===== config.mk =====
export PLATFORM = asap7
export DESIGN_NAME = pedestrian_signal
export DESIGN_NICKNAME = d
export VERILOG_FILES = /design/src/rtl/semaforo_pkg.sv /design/src/rtl/btn_debounce.sv /design/src/rtl/pedestrian_signal.sv
export SDC_FILE = /design/constraint.sdc
export NUM_CORES = 1
export LEC_CHECK = 0
export BUFFER_PORTS_ARGS = -buffer_cell BUFx2_ASAP7_75t_R
export CAP_MARGIN = 0
export CELL_PAD_IN_SITES_DETAIL_PLACEMENT = 0
export CELL_PAD_IN_SITES_GLOBAL_PLACEMENT = 2
export CORE_MARGIN = 2
export CORE_UTILIZATION = 48
export CORNER = BC
export DETAILED_ROUTE_END_ITERATION = 8
export GPL_ROUTABILITY_DRIVEN = 1
export GPL_TIMING_DRIVEN = 0
export PLACE_DENSITY_LB_ADDON = 0.1
export SLEW_MARGIN = 40
export SYNTH_ARGS = -nofsm -noshare
export SYNTH_HDL_FRONTEND = slang
export SYNTH_HIERARCHICAL = 1
export SYNTH_MINIMUM_KEEP_SIZE = 0
export SYNTH_SLANG_ARGS = --single-unit

===== constraint.sdc =====
# times in ps, capacitances in fF
create_clock -name clk -period 770 [get_ports clk]
set_input_delay 115.5 -clock clk [delete_from_list [all_inputs] [get_ports clk]]
set_output_delay 115.5 -clock clk [all_outputs]
set_load 1 [all_outputs]

===== src/rtl/semaforo_pkg.sv =====
// Shared definitions for the intersection controllers.
// Holds the pedestrian-head state encoding, the default 50 MHz durations
// of the pedestrian controller, and the vehicle light timing constants.
package semaforo_pkg;

    // Pedestrian controller state encoding
    typedef enum logic [1:0] {
        ST_STOP  = 2'b00,
        ST_WALK  = 2'b01,
        ST_FLASH = 2'b10,
        ST_FAULT = 2'b11
    } ped_state_t;

    localparam int unsigned CLK_HZ = 50_000_000;

    // Pedestrian durations at 50 MHz
    localparam int unsigned PED_WALK_CYCLES     = 30_000_000;  // 0.6 s steady WALK
    localparam int unsigned PED_FLASH_CYCLES    = 15_000_000;  // 0.3 s clearance
    localparam int unsigned PED_FLASH_HALF      = 6_250_000;   // blink half-period
    localparam int unsigned PED_DEBOUNCE_CYCLES = 1_000_000;   // 20 ms stable press
    localparam int unsigned PED_CNT_W           = 26;

    // Vehicle light durations at 50 MHz
    localparam int unsigned VEH_GREEN_CYCLES  = 1_000_000_000; // 20 s
    localparam int unsigned VEH_YELLOW_CYCLES = 150_000_000;   // 3 s
    localparam int unsigned VEH_RED_CYCLES    = 1_000_000_000; // 20 s
    localparam int unsigned VEH_CNT_W         = 30;

endpackage


===== src/rtl/btn_debounce.sv =====
// Push-button conditioner: 2-flop synchronizer, debounce counter, rise detect.
// Ports:
//   clk, rst  - clock, asynchronous active-high reset
//   btn_raw   - raw asynchronous, bouncy button
//   level     - debounced level, high after DEBOUNCE_CYCLES stable high samples
//   press     - high in the cycle whose closing edge raises level
module btn_debounce #(
    parameter int unsigned DEBOUNCE_CYCLES = 1_000_000,
    parameter int unsigned CNT_W           = 26
) (
    input  logic clk,
    input  logic rst,
    input  logic btn_raw,
    output logic level,
    output logic press
);

    logic             sync1;
    logic             sync2;
    logic [CNT_W-1:0] cnt;

    // Counter saturates at DEBOUNCE_CYCLES; press is the decode that flips level
    // on the coming edge, so downstream logic sees the press on that same edge.
    assign press = sync2 & ~level & (cnt == CNT_W'(DEBOUNCE_CYCLES));

    // Synchronizer, debounce counter and level register
    always_ff @(posedge clk or posedge rst) begin
        if (rst) begin
            sync1 <= 1'b0;
            sync2 <= 1'b0;
            cnt   <= '0;
            level <= 1'b0;
        end else begin
            sync1 <= btn_raw;
            sync2 <= sync1;
            if (!sync2) begin
                cnt   <= '0;
                level <= 1'b0;
            end else if (press) begin
                level <= 1'b1;
            end else if (!level) begin
                cnt <= cnt + CNT_W'(1);
            end
        end
    end

endmodule


===== src/rtl/pedestrian_signal.sv =====
// Pedestrian crossing controller slaved to the vehicle light FSM.
// A latched button request gets a WALK phase at the next vehicle red rise,
// followed by a blinking DON'T WALK clearance. Lamp conflicts lock into FAULT.
// Ports:
//   clk, rst           - clock, asynchronous active-high reset
//   red, yellow, green - registered vehicle lamps (same clock domain)
//   ped_btn            - raw pedestrian push-button
//   walk, dont_walk    - pedestrian heads
//   req_pending        - request latched (wait indicator)
//   fault              - sticky lamp-conflict flag
module pedestrian_signal
    import semaforo_pkg::*;
#(
    parameter int unsigned WALK_CYCLES     = PED_WALK_CYCLES,
    parameter int unsigned FLASH_CYCLES    = PED_FLASH_CYCLES,
    parameter int unsigned FLASH_HALF      = PED_FLASH_HALF,
    parameter int unsigned DEBOUNCE_CYCLES = PED_DEBOUNCE_CYCLES,
    parameter int unsigned CNT_W           = PED_CNT_W
) (
    input  logic clk,
    input  logic rst,
    input  logic red,
    input  logic yellow,
    input  logic green,
    input  logic ped_btn,
    output logic walk,
    output logic dont_walk,
    output logic req_pending,
    output logic fault
);

    ped_state_t       state;
    ped_state_t       state_next;
    logic [CNT_W-1:0] cnt;
    logic [CNT_W-1:0] cnt_next;
    logic [CNT_W-1:0] half_cnt;
    logic [CNT_W-1:0] half_next;
    logic             blink;
    logic             blink_next;
    logic             req_next;
    logic             red_d;
    logic             btn_level;
    logic             btn_press;
    logic             new_press;
    logic             red_rise;
    logic             conflict;
    logic             unsafe;

    btn_debounce #(
        .DEBOUNCE_CYCLES(DEBOUNCE_CYCLES),
        .CNT_W          (CNT_W)
    ) u_btn (
        .clk    (clk),
        .rst    (rst),
        .btn_raw(ped_btn),
        .level  (btn_level),
        .press  (btn_press)
    );

    // Press qualifier: only a low-to-high transition of the debounced level counts
    assign new_press = btn_press & ~btn_level;
    assign red_rise  = red & ~red_d;
    assign conflict  = red & (yellow | green);
    assign unsafe    = ~red | yellow | green;

    // Next-state, counters, blink phase and request latch
    always_comb begin
        state_next = state;
        cnt_next   = '0;
        half_next  = '0;
        blink_next = 1'b0;
        req_next   = req_pending;

        if (conflict || state == ST_FAULT) begin
            state_next = ST_FAULT;
        end else begin
            case (state)
                ST_STOP: begin
                    if (red_rise && (req_pending || new_press)) begin
                        state_next = ST_WALK;
                    end else if (new_press) begin
                        req_next = 1'b1;
                    end
                end
                ST_WALK: begin
                    if (unsafe) begin
                        state_next = ST_STOP;
                    end else if (cnt == CNT_W'(WALK_CYCLES - 1)) begin
                        state_next = ST_FLASH;
                    end else begin
                        cnt_next = cnt + CNT_W'(1);
                    end
                end
                ST_FLASH: begin
                    if (new_press) begin
                        req_next = 1'b1;
                    end
                    if (unsafe || cnt == CNT_W'(FLASH_CYCLES - 1)) begin
                        state_next = ST_STOP;
                    end else begin
                        cnt_next = cnt + CNT_W'(1);
                        if (half_cnt == CNT_W'(FLASH_HALF - 1)) begin
                            blink_next = ~blink;
                        end else begin
                            blink_next = blink;
                            half_next  = half_cnt + CNT_W'(1);
                        end
                    end
                end
                default: state_next = ST_FAULT;
            endcase
        end

        // The request is consumed on entry to WALK, including a same-cycle press
        if (state_next == ST_WALK && state != ST_WALK) begin
            req_next = 1'b0;
        end
    end

    // State, counters and registered head outputs decoded from the next state
    always_ff @(posedge clk or posedge rst) begin
        if (rst) begin
            state       <= ST_STOP;
            cnt         <= '0;
            half_cnt    <= '0;
            blink       <= 1'b0;
            req_pending <= 1'b0;
            red_d       <= 1'b0;
            walk        <= 1'b0;
            dont_walk   <= 1'b1;
            fault       <= 1'b0;
        end else begin
            state       <= state_next;
            cnt         <= cnt_next;
            half_cnt    <= half_next;
            blink       <= blink_next;
            req_pending <= req_next;
            red_d       <= red;
            walk        <= (state_next == ST_WALK);
            dont_walk   <= (state_next == ST_FLASH) ? blink_next : (state_next != ST_WALK);
            fault       <= (state_next == ST_FAULT);
        end
    end

endmodule


==> flow_summary.ini, run 1 <==
[synth]
netlist_area_um2 = 68.9
async_reset_ff_frac = 1.00
syn_inst = 443
synth_top_area_frac = 0.490
syn_area_per_cell_um2 = 0.156
synth_top_cell_by_area = DFFASRHQNx1
synth_warnings = 33
yosys-top-cells-area = DFFASRHQNx1 (49%), OAI21x1 (4.9%), OR4x1 (4.6%)
ys_ff_latch = 89
synth.distinct_cells = 34
yosys_most_used_dff = DFFASRHQNx1
yosysSeqAreaShare = 0.490

[global_routing]
grt_pass1_vias = 4178
overflow = 0
grt_max_degree = 30
grt_pass1_wl_um = 1970
grt.total_usage = 0.0573

[floorplanning]
start_util = 0.500
io_pins = 10
dieHeight_um = 16.0
die_area_um2 = 255
core_area_um2 = 138
rows = 43
dieWidth_um = 16.0

[detailed_routing]
viasPerCell = 6.91
wl_per_cell_um = 1.84
initialDrtViolationCount = 159
drc_errors = 0
vias = 4454
ant_nets = 0
routed_wl_um = 1180
drtPass1Iterations = 4

[sta]
fin_skew_ps = 3.59
rsz0062_at_grt = no
fmax_mhz = 3770
setup_violations = 0
max-slew-margin-rel = 0.848
period_share = 0.344
hold_viol = 0
worst_pin_slew_ps = 48.6
final.min_clock_period_ps = 265
finalMaxSlewViolations = 0
setup_tns_ps = 0

[setup_path]
critPathMaxFanout = 10
cp-endpoint = cnt[23]$_DFF_PP0_
r2r_setup_slack_ps = 505
required_ps = 806
crit_path_end_kind = register
worst_setup_path_start_kind = register
worstPathArrival_ps = 301
crit_start = cnt[0]$_DFF_PP0_
critical_path_class = register to register
reg2reg_depth = 7
rr_endpoint = cnt[23]$_DFF_PP0_
r2r-start = cnt[0]$_DFF_PP0_

[layout]
fillerInstances = 711
area_growth_pct = 14.7
antenna_cells = 0
drive_gt1_frac = 0.240
utilization = 0.573
final_cell_mix = DFFASRHQNx1 (89), TIEHIx1 (89), AND3x1 (36)
nets = 560

[clock_tree]
cts_sinks = 89
root_buffer = BUFx4
path_clk_slew_ps = 20
cts_inserted_buffers = 9
cts_hold_buf = 0
cts_resized = 0
clockBufferDepth = 2
cts_max_level = 3
insertion_delay_ps = 49
postCtsSetupBuffers = 0
tritoncts = built

[place]
port_buffers = 9
dpl.hpwl_um = 857
place.gp.congestion = 0.527

[worst_hold_path]
min_path_type = register to register

[outcome]
status = complete, no violations

[power_and_ir_drop]
irDropWorstVdd_mv = 1.17
p_per_area_nw_per_um2 = 2970
p_leak_nw = 36.7

[job]
cap_violations = 0
stage by stage:
step,cell area [um2],setup slack [ps],hold slack [ps],std cells,total power [mW]
2_1_floorplan,72.7,496,30.8,530,0.113
3_3_place_gp,75.9,439,31.6,625,0.115
3_5_place_dp,76.5,487,31.7,627,0.116
4_1_cts,78.7,505,31.8,643,0.236
5_1_grt,79.0,498,33.2,645,0.244
6_report,79.0,505,31.9,645,0.235
power breakdown:
| group | internal, mW | switching [mW] | leakage (nW) |
|---|---|---|---|
| Sequential | 0.0984 | 0.000917 | 9.04 |
| Clock | 0.0606 | 0.0605 | 1.63 |
| Combinational | 0.00381 | 0.0106 | 26.1 |
registers in the layout, summed over array words and instances (netlist names):
name and count:
blink 1, state 2, half_cnt 26, u_btn/sync2 1, u_btn/sync1 1, u_btn/cnt 26
cnt 26, fault 1, walk 1, dont_walk 1, red_d 1, req_pending 1
u_btn/level 1
worst max-delay path, cell delays in order (launching register included):
cell and delay (ps):
DFFASRHQNx1 56, OR5x2 47, OR5x1 35, BUFx3 19
OR5x1 39, BUFx6f 20, OAI21x1 11, OA211x2 20
synthesized netlist by cell type, drive strengths merged (15+ instances only):
library cell	count
BUF	17
OR4	31
INV	35
OR2	21
DFFASRHQN	89
OAI21	29
NAND2	27
XOR2	15
OR5	17
OR3	35
AND3	37
AND2	23
worst min-delay path by stage:
stage / start / endpoint / cells after the start
2_1_floorplan: u_btn/sync1$_DFF_PP0_ / u_btn/sync2$_DFF_PP0_ / 1
6_report: u_btn/sync1$_DFF_PP0_ / u_btn/sync2$_DFF_PP0_ / 1
4_1_cts: u_btn/sync1$_DFF_PP0_ / u_btn/sync2$_DFF_PP0_ / 1
3_3_place_gp: u_btn/sync1$_DFF_PP0_ / u_btn/sync2$_DFF_PP0_ / 1
5_1_grt: u_btn/sync1$_DFF_PP0_ / u_btn/sync2$_DFF_PP0_ / 1
3_5_place_dp: u_btn/sync1$_DFF_PP0_ / u_btn/sync2$_DFF_PP0_ / 1
kinds of logic after synthesis:
group / count (synthesis) / synth area share
simple gates: 227 / 0.319
flops: 89 / 0.490
compound gates: 53 / 0.0973
buf+inv: 52 / 0.0459
xor+xnor: 20 / 0.0470
other cells: 2 / 0.00127
area by class of cell:
| cell class | count | area [um2] | share of cell area |
|---|---|---|---|
| Buffer | 17 | 1.63 | 0.0207 |
| Clock inverter | 2 | 0.394 | 0.00498 |
| Inverter | 35 | 1.55 | 0.0196 |
| Clock buffer | 14 | 1.81 | 0.0229 |
| Sequential cell | 89 | 33.7 | 0.427 |
| Multi-Input combinational cell | 300 | 31.9 | 0.404 |
| Timing Repair Buffer | 13 | 1.59 | 0.0201 |
| Tap cell | 86 | 2.51 | 0.0317 |
| Tie cell | 89 | 3.89 | 0.0493 |
layer usage:
metal / vias up / track usage / wire (um)
M1: 1706 / - / -
M2: 2570 / 0.133 / 497
M3: 161 / 0.114 / 597
M4: 17 / 0.0133 / 65
M5: 0 / 0.0188 / 23
M6: 0 / 0 / 0
M7: - / 0 / 0
Note: power is estimated with default switching activity, not from simulation.
==> run 2: changes to the inputs <==
--- a/config.mk
+++ b/config.mk
@@ -10,7 +10,7 @@
 export CELL_PAD_IN_SITES_DETAIL_PLACEMENT = 0
 export CELL_PAD_IN_SITES_GLOBAL_PLACEMENT = 2
 export CORE_MARGIN = 2
-export CORE_UTILIZATION = 48
+export CORE_UTILIZATION = 40
 export CORNER = BC
 export DETAILED_ROUTE_END_ITERATION = 8
 export GPL_ROUTABILITY_DRIVEN = 1
==> constraint.sdc (replaced) <==
# times in ps, capacitances in fF
create_clock -name clk -period 229 [get_ports clk]
set_input_delay 34.35 -clock clk [delete_from_list [all_inputs] [get_ports clk]]
set_output_delay 34.35 -clock clk [all_outputs]
set_load 1 [all_outputs]
==> run 2 against run 1 <==
- the run now ends with setup timing unresolved
- cell count grew 10%
- first-iteration DRC count fell by 39%
- final area up 8.0%
- clock power grew to 3.2 times the previous value
- highest routed layer unchanged
- total power increased to 3.3 times the previous value
- register-to-register slack got worse by 520 ps
- flip-flop and latch count is the same
- sequential power increased to 3.4 times the previous value
- global-route usage is 0.25 points lower
- via count rose by 7.8%
- clock skew shrank 0.31 ps
- worst hold slack worse by 26 ps
==> flow_summary.ini, run 2 (same netlist as run 1, synthesis figures left out) <==
[layout]
antenna_cells = 0
multiInputGateArea_um2 = 32.5
nets = 618
final_cell_mix = DFFASRHQNx1 (89), TIEHIx1 (89), BUFx3 (44)
fillerInstances = 901
seq_area_um2 = 33.7
top_regs = cnt (26), half_cnt (26), u_btn/cnt (26)
final_area_um2 = 85.4
drive_gt1_frac = 0.318
stdcell_count = 712
area_growth_pct = 23.9

[power_and_ir_drop]
irDropWorstVdd_mv = 2.95
p_leak_nw = 47.3
p_per_area_nw_per_um2 = 9160

[global_routing]
grt.total_usage = 0.0548
grt_pass1_vias = 4261
overflow = 0
grt_pass1_wl_um = 2140
grt_max_degree = 30

[sta]
max-slew-margin-rel = 0.757
fin_skew_ps = 3.28
setup_tns_ps = -156
fmax_mhz = 4150
finalMaxSlewViolations = 0
period_share = 1.05
setup_ws_ps = -11.7
hold_viol = 0
rsz0062_at_grt = yes
final.min_clock_period_ps = 241
worst_pin_slew_ps = 77.8
setup_violations = 31

[detailed_routing]
drtPass1Iterations = 3
routed_wl_um = 1360
drc_errors = 0
m4WireLength_um = 77
routed-wl-m3_um = 633
viasPerCell = 6.74
wl_per_cell_um = 1.90
initialDrtViolationCount = 97
ant_nets = 0
wirelength_m2_um = 621
vias = 4800

[clock_tree]
root_buffer = BUFx4
cts_max_level = 3
cts_inserted_buffers = 9
clockBufferDepth = 2
cts_sinks = 89
path_clk_slew_ps = 20
insertion_delay_ps = 49
tritoncts = built

[place]
dp.cells = 637
placed_cell_area_um2 = 76.9
dpl.hpwl_um = 884
port_buffers = 9
place.gp.congestion = 0.525

[setup_path]
required_ps = 265
worstPathArrival_ps = 277
worst_setup_path_start_kind = register
critPathMaxFanout = 8
critical_path_class = register to register
crit_path_end_kind = register

[outcome]
violations = setup timing
status = finished with violations

[worst_hold_path]
min_path_type = primary input to register

[job]
cap_violations = 0

[floorplanning]
io_pins = 10
dieHeight_um = 17.1
die_area_um2 = 293
dieWidth_um = 17.1
core_area_um2 = 169
rows = 48
start_util = 0.407
==> run 2: changes by cell type in the layout (fill, tap and decap cells not counted), sizes merged <==
cell / before / now
BUF: 44 / 101
AND3: 37 / 38
CKINVDC: 1 / 0
==> run 2: through the flow <==
step            util  hold WS (ps)  total power, mW  worst slack [ps]
6_report       0.504          5.96            0.782             -11.7
5_1_grt        0.504          2.80            0.809             -17.4
4_1_cts        0.495          3.69            0.787             -21.2
3_5_place_dp   0.454          31.7            0.392             -35.1
3_3_place_gp   0.450          31.3            0.387             -34.7
2_1_floorplan      -          24.4            0.380             -20.0
==> run 2: timing repair <==
item                                    4_1_cts  5_1_grt
gates cloned                                  4        0
gates resized for setup                      32        3
endpoints found under the setup margin       62       48
pin swaps                                    28       32
hold buffers                                  5        0
setup buffers                                37       12
hold endpoints to repair                      9        0
==> run 2: worst paths after layout <==
kind	slack [ps]	from	cells past startpoint	end
worst max-delay path	-12	half_cnt[3]$_DFF_PP0_	6	half_cnt[22]$_DFF_PP0_
min in group asynchronous	7	rst	3	u_btn/sync1$_DFF_PP0_
worst max register to register	-12	half_cnt[3]$_DFF_PP0_	6	half_cnt[22]$_DFF_PP0_
worst min-delay path	6	ped_btn	3	u_btn/sync1$_DFF_PP0_
max in group asynchronous	152	rst	4	dont_walk$_DFF_PP1_
worst min register to register	32	u_btn/sync1$_DFF_PP0_	1	u_btn/sync2$_DFF_PP0_
==> run 2: power by group <==
| part | internal [mW] | switching, mW |
|---|---|---|
| clock | 0.195 | 0.197 |
| sequential | 0.331 | 0.00179 |
| combinational | 0.0174 | 0.0392 |
| total | 0.544 | 0.238 |
==> run 2: final cells by class <==
class,instances,share of cell area
sequential,89,0.395
multi-input combinational,301,0.381
timing repair buffer,71,0.0833
tie,89,0.0456
tap,96,0.0328
buffer,16,0.0225
clock buffer,14,0.0207
inverter,35,0.0183
clock inverter,1,0.000854
==> run 2: worst max-delay path, cell delays in order (launching register included) <==
cell         delay (ps)
DFFASRHQNx1          48
OR5x1                45
OR5x1                39
BUFx6f               19
OR4x1                33
XOR2x2               27
AND2x2               14
==> run 2: per-layer routing <==
layer	vias up	track usage	part of all wire
M1	1822	-	-
M2	2785	0.142	0.46
M3	179	0.0978	0.47
M4	14	0.0123	0.057
M5	0	0.0161	0.018
M6	0	0	0
M7	-	0	0
==> run 3: changes to the inputs <==
--- a/config.mk
+++ b/config.mk
@@ -22,3 +22,4 @@
 export SYNTH_HIERARCHICAL = 1
 export SYNTH_MINIMUM_KEEP_SIZE = 0
 export SYNTH_SLANG_ARGS = --single-unit
+export TNS_END_PERCENT = 5
==> run 3 against run 2 <==
- the flow still finishes with violations (setup timing)
- highest routed layer unchanged
- sequential share of layout area is 1.3 points higher
- flip-flop and latch count stayed put
- critical path type unchanged
- core utilization is 1.6 points lower
- combinational power is 2% lower
- setup slack worse by 4.4 ps
- clock power hardly changed
- first-iteration DRC count is 30% higher
- critical path depth is 2 higher
- largest power group unchanged
- non-clock buffer count is 21 lower
==> flow_summary.ini, run 3 (same netlist as run 1, synthesis figures left out) <==
[setup_path]
timing.critical_path.buf_inv = 0
crit_slowest_cell = DFFASRHQNx1
critPathMaxFanout = 3
worstPathArrival_ps = 281
cp_common_cell = AND5x1
crit_path_end_kind = register
critPathTopFamily = simple AND/OR/NAND/NOR gates
worst_setup_path_start_kind = register
required_ps = 265
slowest_delay_ps = 50
critical_path_class = register to register
crit_chain = AND4x1 > AND5x1 > AND3x1 > AND5x1 > AO21x1 > AND5x1 > AO21x1 > OR2x2

[layout]
fillerInstances = 927
final_cell_mix = DFFASRHQNx1 (89), TIEHIx1 (89), AND3x1 (35)
nets = 596
antenna_cells = 0
area_growth_pct = 20.1
stdcell_count = 691
utilization = 0.488
drive_gt1_frac = 0.292
top_regs = cnt (26), half_cnt (26), u_btn/cnt (26)
final_area_um2 = 82.7

[sta]
finalMaxSlewViolations = 0
rsz0062_at_grt = yes
setup_tns_ps = -198
period_share = 1.07
max-slew-margin-rel = 0.850
setup_ws_ps = -16.1
fmax_mhz = 4080
timing.hold.ws_ps = 2.95
setup_violations = 30
worst_pin_slew_ps = 48.1
hold_viol = 0
final.min_clock_period_ps = 245
fin_skew_ps = 4.02

[detailed_routing]
wl_per_cell_um = 1.85
vias = 4626
initialDrtViolationCount = 126
viasPerCell = 6.69
routed_wl_um = 1280
drtPass1Iterations = 4
ant_nets = 0
drc_errors = 0

[outcome]
status = finished with violations
violations = setup timing

[floorplanning]
dieHeight_um = 17.1
dieWidth_um = 17.1
rows = 48
core_area_um2 = 169
die_area_um2 = 293
io_pins = 10
start_util = 0.407

[global_routing]
overflow = 0
grt_pass1_wl_um = 2120
grt_pass1_vias = 4314
grt.total_usage = 0.0539
grt_max_degree = 30

[clock_tree]
clockBufferDepth = 2
cts_inserted_buffers = 9
path_clk_slew_ps = 20
insertion_delay_ps = 48
cts_sinks = 89
cts_max_level = 3
root_buffer = BUFx4
tritoncts = built

[power_and_ir_drop]
p_per_area_nw_per_um2 = 9410
fin_total_pwr_uw = 779
irDropWorstVdd_mv = 2.85
p_leak_nw = 42.4

[place]
port_buffers = 9
placed_cell_area_um2 = 77.0
dp.cells = 638
dpl.hpwl_um = 903
place.gp.congestion = 0.540
dpl_worst_slack_ps = -37.0

[job]
cap_violations = 0

[worst_hold_path]
min_path_type = primary input to async pin
run 3: report_power, final:
| group | internal (mW) | leakage (nW) | total (mW) | switching [mW] |
|---|---|---|---|---|
| sequential | 0.331 | 9.04 | 0.334 | 0.00275 |
| clock | 0.195 | 1.51 | 0.390 | 0.194 |
| combinational | 0.0175 | 31.8 | 0.0554 | 0.0378 |
run 3: final timing paths:
kind / startpoint / endpoint / slack (ps) / cells past startpoint
worst max-delay path: u_btn/level$_DFFE_PP0P_ / state[0]$_DFF_PP0_ / -16 / 8
worst min-delay path: rst / u_btn/sync1$_DFF_PP0_ / 3 / 3
worst max register to register: u_btn/level$_DFFE_PP0P_ / state[0]$_DFF_PP0_ / -16 / 8
worst min register to register: u_btn/sync1$_DFF_PP0_ / u_btn/sync2$_DFF_PP0_ / 31 / 1
max in group asynchronous: rst / half_cnt[9]$_DFF_PP0_ / 138 / 7
min in group clk: ped_btn / u_btn/sync1$_DFF_PP0_ / 6 / 3
run 3: final cells by class:
cell class	count	area, um2	area share
Sequential cell	89	33.7	0.408
Multi-Input combinational cell	300	32.1	0.388
Timing Repair Buffer	50	4.86	0.0587
Tie cell	89	3.89	0.0471
Tap cell	96	2.80	0.0338
Buffer	16	1.92	0.0233
Clock buffer	15	1.82	0.0220
Inverter	35	1.56	0.0189
Clock inverter	1	0.0729	0.000881
run 3: timing repair:
action / in CTS / in global routing
hold buffers: 6 / 0
setup endpoints to repair: 70 / 70
setup buffers: 12 / 17
resized for setup: 8 / 12
hold endpoints to repair: 8 / 0
pin swaps: 29 / 15
gates cloned: 1 / 0
run 3: worst reg2reg max path, stage delays in order (launching register included):
cell,delay [ps]
DFFASRHQNx1,50
AND4x1,24
AND5x1,32
AND3x1,19
AND5x1,30
AO21x1,16
AND5x1,30
AO21x1,15
OR2x2,15
run 3: metal layers:
metal / global-route usage / up-vias / part of all wire / wire length, um
M5: 0.0161 / 0 / 0.020 / 25
M4: 0.0106 / 17 / 0.049 / 63
M2: 0.128 / 2670 / 0.43 / 553
M7: 0 / - / 0 / 0
M6: 0 / 0 / 0 / 0
M1: - / 1777 / - / -
M3: 0.107 / 162 / 0.50 / 638
